**src/rtl/spi_slave_receiver.sv**
```systemverilog
// SPI mode-0 slave: synchronizes SCLK/CS/MOSI into clk, shifts bytes in/out MSB first,
// and hands received bytes to a valid/ready consumer with sticky overrun/underrun flags.
module spi_slave_receiver #(
  parameter int         SYNC_STAGES    = 2,
  parameter logic [3:0] SPI_DATALENGTH = 4'd8
) (
  input  logic       clk,
  input  logic       rst,
  input  logic       SCLK,
  input  logic       CS,
  input  logic       MOSI,
  output logic       MISO,
  input  logic [7:0] tx_data,
  input  logic       tx_valid,
  output logic       tx_ready,
  output logic [7:0] rx_data,
  output logic       rx_valid,
  input  logic       rx_ready,
  output logic       busy,
  output logic       overrun,
  output logic       underrun,
  output logic       frame_error
);

  typedef enum logic [1:0] {IDLE, ACTIVE, BYTE_DONE} state_t;

  state_t state_q, state_d;

  logic [SYNC_STAGES-1:0] sclk_sync_q, sclk_sync_d;
  logic [SYNC_STAGES-1:0] cs_sync_q, cs_sync_d;
  logic [SYNC_STAGES-1:0] mosi_sync_q, mosi_sync_d;
  logic                   sclk_prev_q, sclk_prev_d;
  logic                   cs_prev_q, cs_prev_d;

  logic [3:0] bit_cnt_q, bit_cnt_d;
  // Only seven bits are stored; the eighth arrives on the completing sclk edge.
  logic [6:0] rx_shift_q, rx_shift_d;
  logic [7:0] tx_shift_q, tx_shift_d;
  logic [7:0] rx_data_q, rx_data_d;
  logic       rx_valid_q, rx_valid_d;
  logic       tx_ready_q, tx_ready_d;
  logic       overrun_q, overrun_d;
  logic       underrun_q, underrun_d;
  logic       frame_error_q, frame_error_d;
  logic       miso_q, miso_d;

  logic sclk_s, cs_s, mosi_s;
  logic sclk_rise, sclk_fall, cs_rise, cs_fall;
  logic last_bit, load_tx, byte_complete;

  assign sclk_s    = sclk_sync_q[SYNC_STAGES-1];
  assign cs_s      = cs_sync_q[SYNC_STAGES-1];
  assign mosi_s    = mosi_sync_q[SYNC_STAGES-1];
  assign sclk_rise = sclk_s & ~sclk_prev_q;
  assign sclk_fall = ~sclk_s & sclk_prev_q;
  assign cs_fall   = ~cs_s & cs_prev_q;
  assign cs_rise   = cs_s & ~cs_prev_q;
  assign last_bit  = (bit_cnt_q == SPI_DATALENGTH - 4'd1);

  always_comb begin
    state_d       = state_q;
    sclk_sync_d   = {sclk_sync_q[SYNC_STAGES-2:0], SCLK};
    cs_sync_d     = {cs_sync_q[SYNC_STAGES-2:0], CS};
    mosi_sync_d   = {mosi_sync_q[SYNC_STAGES-2:0], MOSI};
    sclk_prev_d   = sclk_s;
    cs_prev_d     = cs_s;
    bit_cnt_d     = bit_cnt_q;
    rx_shift_d    = rx_shift_q;
    tx_shift_d    = tx_shift_q;
    rx_data_d     = rx_data_q;
    rx_valid_d    = rx_valid_q;
    tx_ready_d    = 1'b0;
    overrun_d     = overrun_q;
    underrun_d    = underrun_q;
    frame_error_d = 1'b0;
    load_tx       = 1'b0;
    byte_complete = 1'b0;

    if (rx_valid_q && rx_ready) begin
      rx_valid_d = 1'b0;
    end

    // cs_rise is tested first so it wins over any sclk edge seen in the same cycle.
    unique case (state_q)
      IDLE: begin
        if (cs_fall) begin
          state_d   = ACTIVE;
          bit_cnt_d = 4'd0;
          load_tx   = 1'b1;
        end
      end
      ACTIVE: begin
        if (cs_rise) begin
          state_d       = IDLE;
          frame_error_d = (bit_cnt_q != 4'd0);
          rx_shift_d    = 7'd0;
          bit_cnt_d     = 4'd0;
        end else if (sclk_rise) begin
          rx_shift_d = {rx_shift_q[5:0], mosi_s};
          bit_cnt_d  = bit_cnt_q + 4'd1;
          if (last_bit) begin
            state_d       = BYTE_DONE;
            byte_complete = 1'b1;
          end
        end else if (sclk_fall) begin
          tx_shift_d = {tx_shift_q[6:0], 1'b0};
        end
      end
      BYTE_DONE: begin
        if (cs_rise) begin
          state_d = IDLE;
        end else if (sclk_fall) begin
          state_d   = ACTIVE;
          bit_cnt_d = 4'd0;
          load_tx   = 1'b1;
        end
      end
      default: state_d = IDLE;
    endcase

    // A pending byte may only be replaced when the consumer takes it in this very cycle.
    if (byte_complete) begin
      if (!rx_valid_q || rx_ready) begin
        rx_data_d  = {rx_shift_q, mosi_s};
        rx_valid_d = 1'b1;
      end else begin
        overrun_d = 1'b1;
      end
    end

    if (load_tx) begin
      if (tx_valid) begin
        tx_shift_d = tx_data;
        tx_ready_d = 1'b1;
      end else begin
        tx_shift_d = 8'hFF;
        underrun_d = 1'b1;
      end
    end

    miso_d = (state_d != IDLE) && tx_shift_d[7];
  end

  always_ff @(posedge clk) begin
    if (rst) begin
      state_q       <= IDLE;
      sclk_sync_q   <= '0;
      cs_sync_q     <= '1;
      mosi_sync_q   <= '1;
      sclk_prev_q   <= 1'b0;
      cs_prev_q     <= 1'b1;
      bit_cnt_q     <= 4'd0;
      rx_shift_q    <= 7'd0;
      tx_shift_q    <= 8'd0;
      rx_data_q     <= 8'd0;
      rx_valid_q    <= 1'b0;
      tx_ready_q    <= 1'b0;
      overrun_q     <= 1'b0;
      underrun_q    <= 1'b0;
      frame_error_q <= 1'b0;
      miso_q        <= 1'b0;
    end else begin
      state_q       <= state_d;
      sclk_sync_q   <= sclk_sync_d;
      cs_sync_q     <= cs_sync_d;
      mosi_sync_q   <= mosi_sync_d;
      sclk_prev_q   <= sclk_prev_d;
      cs_prev_q     <= cs_prev_d;
      bit_cnt_q     <= bit_cnt_d;
      rx_shift_q    <= rx_shift_d;
      tx_shift_q    <= tx_shift_d;
      rx_data_q     <= rx_data_d;
      rx_valid_q    <= rx_valid_d;
      tx_ready_q    <= tx_ready_d;
      overrun_q     <= overrun_d;
      underrun_q    <= underrun_d;
      frame_error_q <= frame_error_d;
      miso_q        <= miso_d;
    end
  end

  assign MISO        = miso_q;
  assign tx_ready    = tx_ready_q;
  assign rx_data     = rx_data_q;
  assign rx_valid    = rx_valid_q;
  assign busy        = (state_q != IDLE);
  assign overrun     = overrun_q;
  assign underrun    = underrun_q;
  assign frame_error = frame_error_q;

endmodule

```
**config.mk**
```make
export PLATFORM = ihp-sg13g2
export DESIGN_NAME = spi_slave_receiver
export DESIGN_NICKNAME = d
export VERILOG_FILES = /design/src/rtl/spi_slave_receiver.sv
export SDC_FILE = /design/constraint.sdc
export NUM_CORES = 1
export LEC_CHECK = 0
export ABC_AREA = 1
export BUFFER_PORTS_ARGS = -buffer_cell sg13g2_buf_2
export CAP_MARGIN = 10
export CORE_MARGIN = 20
export CORE_UTILIZATION = 54
export CTS_CLUSTER_SIZE = 4
export DETAILED_ROUTE_END_ITERATION = 10
export MAX_ROUTING_LAYER = Metal4
export PLACE_DENSITY = 0.78
export REMOVE_ABC_BUFFERS = 1
export SYNTH_ARGS = -nofsm -noshare
export SYNTH_HDL_FRONTEND = slang
export SYNTH_SLANG_ARGS = --single-unit
```
**constraint.sdc**
```tcl
create_clock -name clk -period 1.5 [get_ports clk]
set_input_delay 0.3 -clock clk [delete_from_list [all_inputs] [get_ports clk]]
set_output_delay 0.3 -clock clk [all_outputs]
set_load 0.1 [all_outputs]
```
==> key figures, run 1 <==
Hold path
  – Worst hold path class: primary input to flip-flop

Power
  – Power Density: just under 500 nW/um^2
  – Flop pwr share: between 70% and 80%
  – P_sw: 327 uW
  – Clk network pwr share: 22.4%
  – Pleak: 0.149 uW
  – Int Pwr: 1820 uW
  – Maximum vdd drop: 0.00350 V
  – Sw Share: 15.2%
  – Combinational share of power: under 10%

Timing
  – Endpoints failing setup: 0
  – Number of max-fanout violations in the final report: 0
  – Max Clk Rate: roughly 0.89 GHz
  – Final hold vios: 0
  – RSZ-0062 raised after global routing: no
  – Rel. slew slack: 86.3%
  – Fin crit share: around three quarters
  – Clk_skew: 3.63 ps
  – Worst Max-Slew Pin Slew: 343 ps
  – Post-route setup TNS: 0 ps
  – Min Tclk post-route: 1130 ps
  – Max-slew violation count: 0

Yosys
  – Synth warn: 1
  – Syn_area_per_cell: ~16 um^2
  – Synth Register Bits: 43
  – Synth Instances: 232
  – Synth area leader: dfrbpq_1
  – Cell variety after synth: 23
  – Cell Area, Synth: roughly 3700 um^2
  – Synth top area cells: dfrbpq_1 57%, nor2_1 11%, nand2_1 5.3%
  – Share of the synthesized area in the top cell type: a little under three fifths
  – Sequential fraction of the synthesis area: between 50% and 60%

GRT
  – Total global routing overflow: 0
  – Initial antenna violation count: 0
  – GRT Util Overall: 7.61%
  – Vias in the first global route: between 1.5k and 2k
  – Global-route wire length before repair: about 9400 um
  – Largest net degree at the start of global routing: 9

Floorplan
  – Die ar.: between 15000 and 20000 um^2
  – Die width: about 120 um
  – Starting Density: around 57%
  – N_taps: 0
  – Die Y: 123 um
  – CORE AREA: 6550 um^2
  – Number of cell rows: 21
  – # IOs: 30

Final layout
  – Area delta synth->final: 19.8%
  – Design area: 4460 um^2
  – Final nets: ~330
  – FILL cells: 334
  – Final design utilization: between 60 and 70%
  – Ant. Diodes: 0
  – Finished Layout Cells: 321
  – Share of cells above drive strength 1: 20.6%

Clocking
  – Number of buffers added for setup after CTS: 0
  – Root buffer cell: buf_4
  – Clock transition at the registers of the reported paths: 50 ps
  – TritonCTS Buffers: 9
  – CTS tree: built
  – Maximum buffer depth of the clock tree: 2
  – Total clock sinks: 43
  – Post-cts resize count: 0
  – H-Tree Depth: 3
  – Worst skew pair latency: 230 ps
  – Hold_buf cts: 0

Setup path
  – Critical-path maximum fanout: 8
  – Crit path launch type: flip-flop
  – WS Path Type: flip-flop to flip-flop
  – CP required: ~1600 ps
  – Worst Setup End Kind: flip-flop
  – Worst Path Arrival: 1230 ps

Route
  – DR WL Metal3: 2490 um
  – Metal2 WL: ~2800 um
  – Final WL: 5480 um
  – Vias per inst: 4.98
  – DRC Markers: 0
  – Drt wl/cell: 17.1 um
  – DR pass1 iterations: 4
  – Starting DRT DRC Count: 70
  – Post-route ant nets: 0
  – Metal4 wire len: about 160 um
  – Vias: 1598

Placement
  – Post-DP HPWL: 4270 um
  – Port bufs: 29
  – GPL Wtd Cong: 0.626
  – DP Area: approximately 4300 um^2
  – Placed cells: 307

Job
  – # Max-Cap Violations: 0

Outcome
  – Status: finished clean
[cells by family after synthesis]
logic type	after synthesis	synth area share, %
buffers and inverters	29	5.65
other	1	0.195
AOI/OAI and AO/OA	27	6.91
DFF	43	56.6
and+or+nand+nor	132	30.7
[power by group through the flow]
stage	clock (uW)	combinational, uW	sequential, uW
after floorplan	0	58.0	1590
after CTS	498	102	1570
after global routing	546	116	1570
after global placement	0	100	1590
after detailed placement	0	102	1590
final	482	103	1570
[sequential cells by signal, summed over array words and instances (netlist names)]
| register | flops |
|---|---|
| bit_cnt_q | 4 |
| frame_error | 1 |
| tx_ready | 1 |
| tx_shift_q | 8 |
| rx_data | 8 |
| mosi_sync_q | 2 |
| sclk_prev_q | 1 |
| rx_valid | 1 |
| underrun | 1 |
| rx_shift_q | 7 |
| cs_prev_q | 1 |
| cs_sync_q | 2 |
| MISO | 1 |
| sclk_sync_q | 2 |
| state_q | 2 |
| overrun | 1 |
[layout make-up]
class / count / area [um^2] / area share [%]
clock buffer: 9 / 131 / 2.93
timing repair buffer: 39 / 336 / 7.53
tie: 43 / 312 / 7.00
clock inverter: 5 / 27.2 / 0.610
sequential: 43 / 2110 / 47.2
inverter: 23 / 149 / 3.34
multi-input combinational: 159 / 1400 / 31.4
[final timing paths]
path | start | end | slack (ps) | cells after the start
setup / recovery | state_q[0]$_SDFF_PP0_ | rx_data[5]$_SDFFE_PP0P_ | 370 | 9
hold / removal | SCLK | sclk_sync_q[0]$_SDFF_PP0_ | 220 | 2
setup reg to reg | state_q[0]$_SDFF_PP0_ | rx_data[5]$_SDFFE_PP0P_ | 370 | 9
hold reg to reg | sclk_sync_q[0]$_SDFF_PP0_ | sclk_sync_q[1]$_SDFF_PP0_ | 260 | 1
[cells in the final DEF, fill, tap and decap left out, types with 8 or more instances in the layout]
cell      synthesis  routed
nor2_1           57      57
dfrbpq_1         43      43
tiehi             1      43
buf_2             1      29
nand2_1          27      27
inv_1            18      23
a21oi_1          17      17
buf_1             4      10
buf_4             0       9
nand3_1           8       8
nand2b_1          8       8
nor3_2            8       8
[worst max-delay path, stage by stage, from the launching register on]
cell and delay, ps:
dfrbpq_1 240, nand2_2 100, nor2_2 130, nand2_2 70, nor2_2 70, nand2_2 50
buf_1 150, inv_4 70, nor2_1 50, nor3_2 60
[routing by layer]
layer / vias to the layer above / GRT usage, % / part of all wire, %
Metal1: 900 / - / -
Metal2: 666 / 13.7 / 52
Metal3: 32 / 8.54 / 45
Metal4: 0 / 0.277 / 2.9
Metal5: - / - / 0
[per-stage QoR]
step,setup WS (ps),hold WS (ps),total power [uW]
after detailed placement,397,250,1690
after CTS,379,214,2170
after global placement,434,249,1690
after floorplan,480,243,1650
after global routing,267,196,2230
final,371,223,2150
[synth_stat cells]
cell type   n
nor2b_2     3
nor3_2      8
buf_8       1
nor4_1      1
buf_2       1
a21oi_1    17
nor2b_1     4
nand2b_1    8
nor2_2      4
dfrbpq_1   43
a22oi_1     7
buf_1       4
tiehi       1
inv_2       1
nor3_1      4
nand2b_2    1
o21ai_1     3
inv_1      18
nor2_1     57
nand3_1     8
nand2_1    27
nand2_2     7
inv_4       4
Power figures use the tool's default switching activity.
==> run 2, diff against run 1 <==
--- a/config.mk
+++ b/config.mk
@@ -5,7 +5,7 @@
 export SDC_FILE = /design/constraint.sdc
 export NUM_CORES = 1
 export LEC_CHECK = 0
-export ABC_AREA = 1
+export ABC_AREA = 0
 export BUFFER_PORTS_ARGS = -buffer_cell sg13g2_buf_2
 export CAP_MARGIN = 10
 export CORE_MARGIN = 20
==> constraint.sdc (replaced) <==
create_clock -name clk -period 1.1 [get_ports clk]
set_input_delay 0.22 -clock clk [delete_from_list [all_inputs] [get_ports clk]]
set_output_delay 0.22 -clock clk [all_outputs]
set_load 0.1 [all_outputs]
==> run 2 against run 1 <==
Net effect:
- maximum frequency rose by 3.4%
- non-clock buffer count is 29 higher
- area after synthesis shrank 4.2%
- global-route usage rose by 0.75 points
- sequential power grew 36%
- cell area up 2.9%
- sequential cell count stayed put
- clock power grew 37%
- first-iteration DRC count grew 21%
- count of clock-buffer cells in the layout stayed put
- final cell count fell by 4.0%
- routed wire length rose by 9.8%
- critical path type unchanged
- largest power group unchanged
==> key figures, run 2 <==
Hold path
  – Hold Path Origin: SCLK
  – Worst hold path class: primary input to flip-flop

Yosys
  – Compound-gate portion of the synthesized area: 13.6%
  – Cell Area, Synth: 3570 um^2
  – Count leader, synth: dfrbpq_1
  – Cell variety after synth: 33
  – Syn_area_per_cell: 18.5 um^2
  – Post-synthesis simple-gate area fraction: 20.8%
  – Multiplexer share of the synthesized area: 1.02%
  – Synth warn: 1
  – Commonest cells in the synthesized netlist: 43 x dfrbpq_1, 23 x a21oi_1, 18 x nand2b_1, 13 x a22oi_1, 13 x nor2_1
  – Synth Instances: 193
  – Largest family of logic cells by synthesized area: simple AND/OR/NAND/NOR gates
  – Share of the synthesized area in the top cell type: between 50% and 60%
  – Top_reg_cell synth: dfrbpq_1
  – Synth top area cells: dfrbpq_1 59%, a21oi_1 5.9%, nand2b_1 4.6%
  – Sequential fraction of the synthesis area: 59.1%
  – Xor-xnor portion of the synthesized cell area: 0.407%
  – Synth Register Bits: 43
  – Synth area leader: dfrbpq_1

Timing
  – Post-route setup TNS: 0 ps
  – RSZ-0062 raised after global routing: yes
  – Rel. slew slack: a little under nine tenths
  – Worst Max-Slew Pin Slew: roughly 350 ps
  – Number of max-fanout violations in the final report: 0
  – Max-slew violation count: 0
  – Max Clk Rate: 0.916 GHz
  – WHS: between 150 and 200 ps
  – Final hold vios: 0
  – Clk_skew: about 7.4 ps
  – Final setup margin: 7.91 ps
  – Fin crit share: between 90% and 100%
  – Endpoints failing setup: 0
  – Min Tclk post-route: 1090 ps

Clocking
  – Root buffer cell: buf_4
  – Maximum buffer depth of the clock tree: 2
  – Hold_buf cts: 0
  – Clock transition at the registers of the reported paths: 50 ps
  – H-Tree Depth: 3
  – TritonCTS Buffers: 9
  – Total clock sinks: 43
  – Worst skew pair latency: 230 ps
  – CTS tree: built

Job
  – # Max-Cap Violations: 0

Route
  – DRC Markers: 0
  – Drt wl/cell: 19.5 um
  – Post-route ant nets: 0
  – Starting DRT DRC Count: 85
  – Final WL: 6020 um
  – DR pass1 iterations: 4
  – Vias per inst: 5.23
  – Vias: between 1.5k and 2k

Final layout
  – Design area: 4590 um^2
  – Finished Layout Cells: 308
  – Share of cells above drive strength 1: 22.7%
  – Commonest non-fill, non-tap cell in the layout: tiehi
  – Most frequent cells in the layout: 43 x tiehi, 39 x dfrbpq_1, 34 x buf_2
  – FILL cells: between 200 and 300
  – Area delta synth->final: 28.8%
  – Ant. Diodes: 0
  – Final nets: 320

Power
  – Power Density: 645 nW/um^2
  – Pleak: 0.119 uW
  – Maximum vdd drop: 0.00735 V

Placement
  – Post-DP HPWL: 4480 um
  – Placed cells: about 280
  – Port bufs: 29
  – DP Area: 4250 um^2
  – GPL Wtd Cong: 0.596
  – Place WS: -19.4 ps

Setup path
  – Crit path launch type: flip-flop
  – WS Path Type: flip-flop to flip-flop
  – Critical-path maximum fanout: 5
  – Reg-to-Reg Start: state_q[0]$_SDFF_PP0_
  – R2R Setup Slk: 8 ps
  – Worst Path Arrival: 1160 ps
  – Crit path launch: state_q[0]$_SDFF_PP0_
  – CP required: 1170 ps
  – Worst Setup End Kind: flip-flop

GRT
  – Grt Metal4 use: 0%
  – Metal2 usage: 16.1%
  – GR Util Metal3: 8.87%
  – Global-route wire length before repair: roughly 9600 um
  – Vias in the first global route: 1616
  – Largest net degree at the start of global routing: 9
  – Layer carrying the most global-route usage: Metal2
  – Total global routing overflow: 0
  – Initial antenna violation count: 0
  – GRT Util Overall: 8.36%

Floorplan
  – N_taps: 0
  – Die width: ~120 um
  – Die ar.: about 15000 um^2
  – Die Y: 121 um
  – # IOs: 30
  – Starting Density: 58.5%
  – Number of cell rows: 20
  – CORE AREA: ~6000 um^2

Outcome
  – Status: finished clean
run 2: changes by cell type after synthesis, sizes merged, moves of 7 or more:
cell	change
inv	-14
nand2	-22
nand2b	+10
nand3	-7
nor2	-48
o21ai	+9
or2	+8
run 2: layout make-up:
class                   instances  area, um^2  area share, %
flip-flops and latches         43        2110           46.0
multi-input cells             131        1310           28.6
repair buffers                 68         644           14.0
tie cells                      43         312           6.80
clock buffers                   9         131           2.85
inverters                       9        49.0           1.07
clock inverters                 5        27.2          0.593
run 2: metal layers:
layer / wire, um / vias to the layer above / share of wire (%)
Metal5: 0 / - / 0
Metal2: 3360 / 697 / 56
Metal3: 2500 / 32 / 42
Metal4: 153 / 0 / 2.5
Metal1: - / 882 / -
run 2: cell families after synthesis:
group / Yosys count
compound gates: 50
xor+xnor: 1
buf+inv: 18
flops: 43
mux: 2
other cells: 1
simple gates: 78
run 2: path summary, 6_finish.rpt:
path,end,depth (start not counted)
worst max register to register,MISO$_SDFF_PP0_,6
worst min register to register,sclk_sync_q[1]$_SDFF_PP0_,1
worst max-delay path,MISO$_SDFF_PP0_,6
worst min-delay path,sclk_sync_q[0]$_SDFF_PP0_,2
run 2: metrics by stage:
step | power [uW] | util [%]
4_1_cts | 2970 | 72.8
3_5_place_dp | 2310 | 69.8
3_3_place_gp | 2300 | 69.8
6_report | 2960 | 75.3
2_1_floorplan | 2250 | -
5_1_grt | 3060 | 75.3
run 2: worst max-delay path, stage by stage, from the launching register on:
cell and delay, ps:
dfrbpq_2 210, or2_2 150, nor3_2 140, or2_1 160, buf_2 120, nor2_1 50, a221oi_1 100
run 2: repair_timing:
action                     4_1_cts  5_1_grt
gates cloned                     0        0
setup buffers                    1        9
hold endpoints to repair         0        0
resized for setup                5       14
pin swaps                        1       14
setup endpoints to repair        6       28
run 2: power breakdown:
group / total, uW / switching [uW] / internal, uW
logic: 160 / 95.3 / 64.6
clock network: 658 / 344 / 314
registers: 2140 / 10.6 / 2130
==> run 3, diff against run 2 <==
--- a/config.mk
+++ b/config.mk
@@ -10,10 +10,9 @@
 export CAP_MARGIN = 10
 export CORE_MARGIN = 20
 export CORE_UTILIZATION = 54
-export CTS_CLUSTER_SIZE = 4
 export DETAILED_ROUTE_END_ITERATION = 10
 export MAX_ROUTING_LAYER = Metal4
-export PLACE_DENSITY = 0.78
+export PLACE_DENSITY = 0.76
 export REMOVE_ABC_BUFFERS = 1
 export SYNTH_ARGS = -nofsm -noshare
 export SYNTH_HDL_FRONTEND = slang
==> run 3 against run 2 <==
Net effect:
- register-to-register slack hardly changed
- power down 0.32%
- first-iteration DRC count is 27% lower
- count of clock-buffer cells in the layout stayed put
- setup slack got worse by 5.6 ps
- critical path type unchanged
- largest cell class unchanged
- global-route usage rose by 0.079 points
- largest power group unchanged
- critical endpoint is now rx_data[1]$_SDFFE_PP0P_
- highest routed layer unchanged
- clock power hardly changed
- combinational power decreased by 3%
==> key figures, run 3 (same netlist as run 2, synthesis figures left out) <==
Floorplan
  – Die width: 121 um
  – Number of cell rows: 20
  – # IOs: 30
  – Starting Density: roughly 60%
  – Die ar.: 14700 um^2
  – Die Y: roughly 120 um
  – CORE AREA: approximately 6100 um^2
  – N_taps: 0

Final layout
  – Commonest non-fill, non-tap cell in the layout: tiehi
  – Ant. Diodes: 0
  – Area delta synth->final: 28.7%
  – Design area: 4590 um^2
  – Final nets: 320
  – Share of cells above drive strength 1: 24.0%
  – Most frequent cells in the layout: 43 x tiehi, 41 x dfrbpq_1, 36 x buf_2

Timing
  – WHS: 143 ps
  – Min Tclk post-route: around 1100 ps
  – RSZ-0062 raised after global routing: yes
  – Clk_skew: 3.30 ps
  – Rel. slew slack: about nine tenths
  – Endpoints failing setup: 0
  – Max-slew violation count: 0
  – Number of max-fanout violations in the final report: 0
  – Max Clk Rate: 0.911 GHz
  – Post-route setup TNS: 0 ps
  – Final hold vios: 0
  – Fin crit share: 99.8%
  – Worst Max-Slew Pin Slew: 216 ps

Route
  – Post-route ant nets: 0
  – Vias: roughly 1.6k
  – Final WL: 6000 um
  – Drt wl/cell: roughly 20 um
  – Vias per inst: ~5.2
  – DRC Markers: 0
  – Metal2 WL: 3440 um
  – Metal4 wire len: 169 um
  – DR WL Metal3: 2390 um
  – DR pass1 iterations: 4
  – Starting DRT DRC Count: 62

Outcome
  – Status: finished clean

Clocking
  – Worst skew pair latency: 230 ps
  – Clock transition at the registers of the reported paths: around 40 ps
  – Total clock sinks: 43
  – Maximum buffer depth of the clock tree: 2
  – TritonCTS Buffers: 9
  – Hold_buf cts: 0
  – H-Tree Depth: 3
  – CTS tree: built
  – Root buffer cell: buf_4

Setup path
  – Crit path launch type: flip-flop
  – WS Path Type: flip-flop to flip-flop
  – CP required: about 1200 ps
  – Worst Setup End Kind: flip-flop
  – CP cell instances: nand2b_2 > nor3_2 > and3_2 > buf_8 > nand2_2 > a21oi_2
  – Max incr delay on CP: around 220 ps
  – Critical-path top delay cell: and3_2
  – Critical-path maximum fanout: 8
  – Worst Path Arrival: 1200 ps

GRT
  – Largest net degree at the start of global routing: 9
  – Global-route wire length before repair: 9580 um
  – GRT Util Overall: 8.44%
  – Initial antenna violation count: 0
  – Vias in the first global route: 1655
  – Total global routing overflow: 0

Placement
  – GPL Wtd Cong: 0.588
  – Port bufs: 29
  – Post-DP HPWL: roughly 4500 um
  – DP Area: 4230 um^2

Hold path
  – Worst hold path class: primary input to flip-flop

Power
  – Power Density: 643 nW/um^2
  – Maximum vdd drop: 0.0115 V
  – Pleak: 0.119 uW

Job
  – # Max-Cap Violations: 0
==> run 3: repair_timing <==
action                     in CTS  in global routing
setup buffers                   3                  8
gates resized for setup         2                 24
pin swaps                       2                 10
setup endpoints to repair       8                 31
==> run 3: layer usage <==
metal | GRT usage (%) | part of all wire (%)
Metal2 | 15.5 | 57
Metal3 | 9.35 | 40
Metal4 | 0.165 | 2.8
Metal5 | - | 0
==> run 3: path summary, 6_finish.rpt <==
check	start	end	slack, ps	depth (start not counted)
worst min register to register	sclk_sync_q[0]$_SDFF_PP0_	sclk_sync_q[1]$_SDFF_PP0_	260	1
worst min-delay path	SCLK	sclk_sync_q[0]$_SDFF_PP0_	140	2
worst max register to register	state_q[1]$_SDFF_PP0_	rx_data[1]$_SDFFE_PP0P_	2	6
worst max-delay path	state_q[1]$_SDFF_PP0_	rx_data[1]$_SDFFE_PP0P_	2	6
==> run 3: worst max-delay path: cells and delay by family (launching register included) <==
family,cells,cell delay (ps)
AOI/OAI and AO/OA,1,70
buffers and inverters,1,100
DFF,1,210
and+or+nand+nor,4,580
==> run 3: through the flow <==
step                      util [%]  cells  power [uW]  setup slack [ps]
after floorplan                  -    226        2250              -147
after global placement        69.4    283        2300              8.90
after detailed placement      69.4    283        2310             -22.4
after global routing          75.3    308        3060             -41.7
after CTS                     72.6    300        2960             0.459
final                         75.3    308        2950              2.33
==> run 3: final cells by class <==
cell class / instances / area, um^2
flip-flops and latches: 43 / 2110
fillers: 277 / 1510
multi-input cells: 131 / 1330
repair buffers: 68 / 631
tie cells: 43 / 312
clock buffers: 9 / 131
inverters: 9 / 49.0
clock inverters: 5 / 27.2
==> run 3: power breakdown <==
part / internal (uW) / total [uW] / switching [uW]
logic: 62.0 / 155 / 92.9
clock network: 314 / 656 / 342
registers: 2130 / 2140 / 9.09
total: 2510 / 2950 / 444
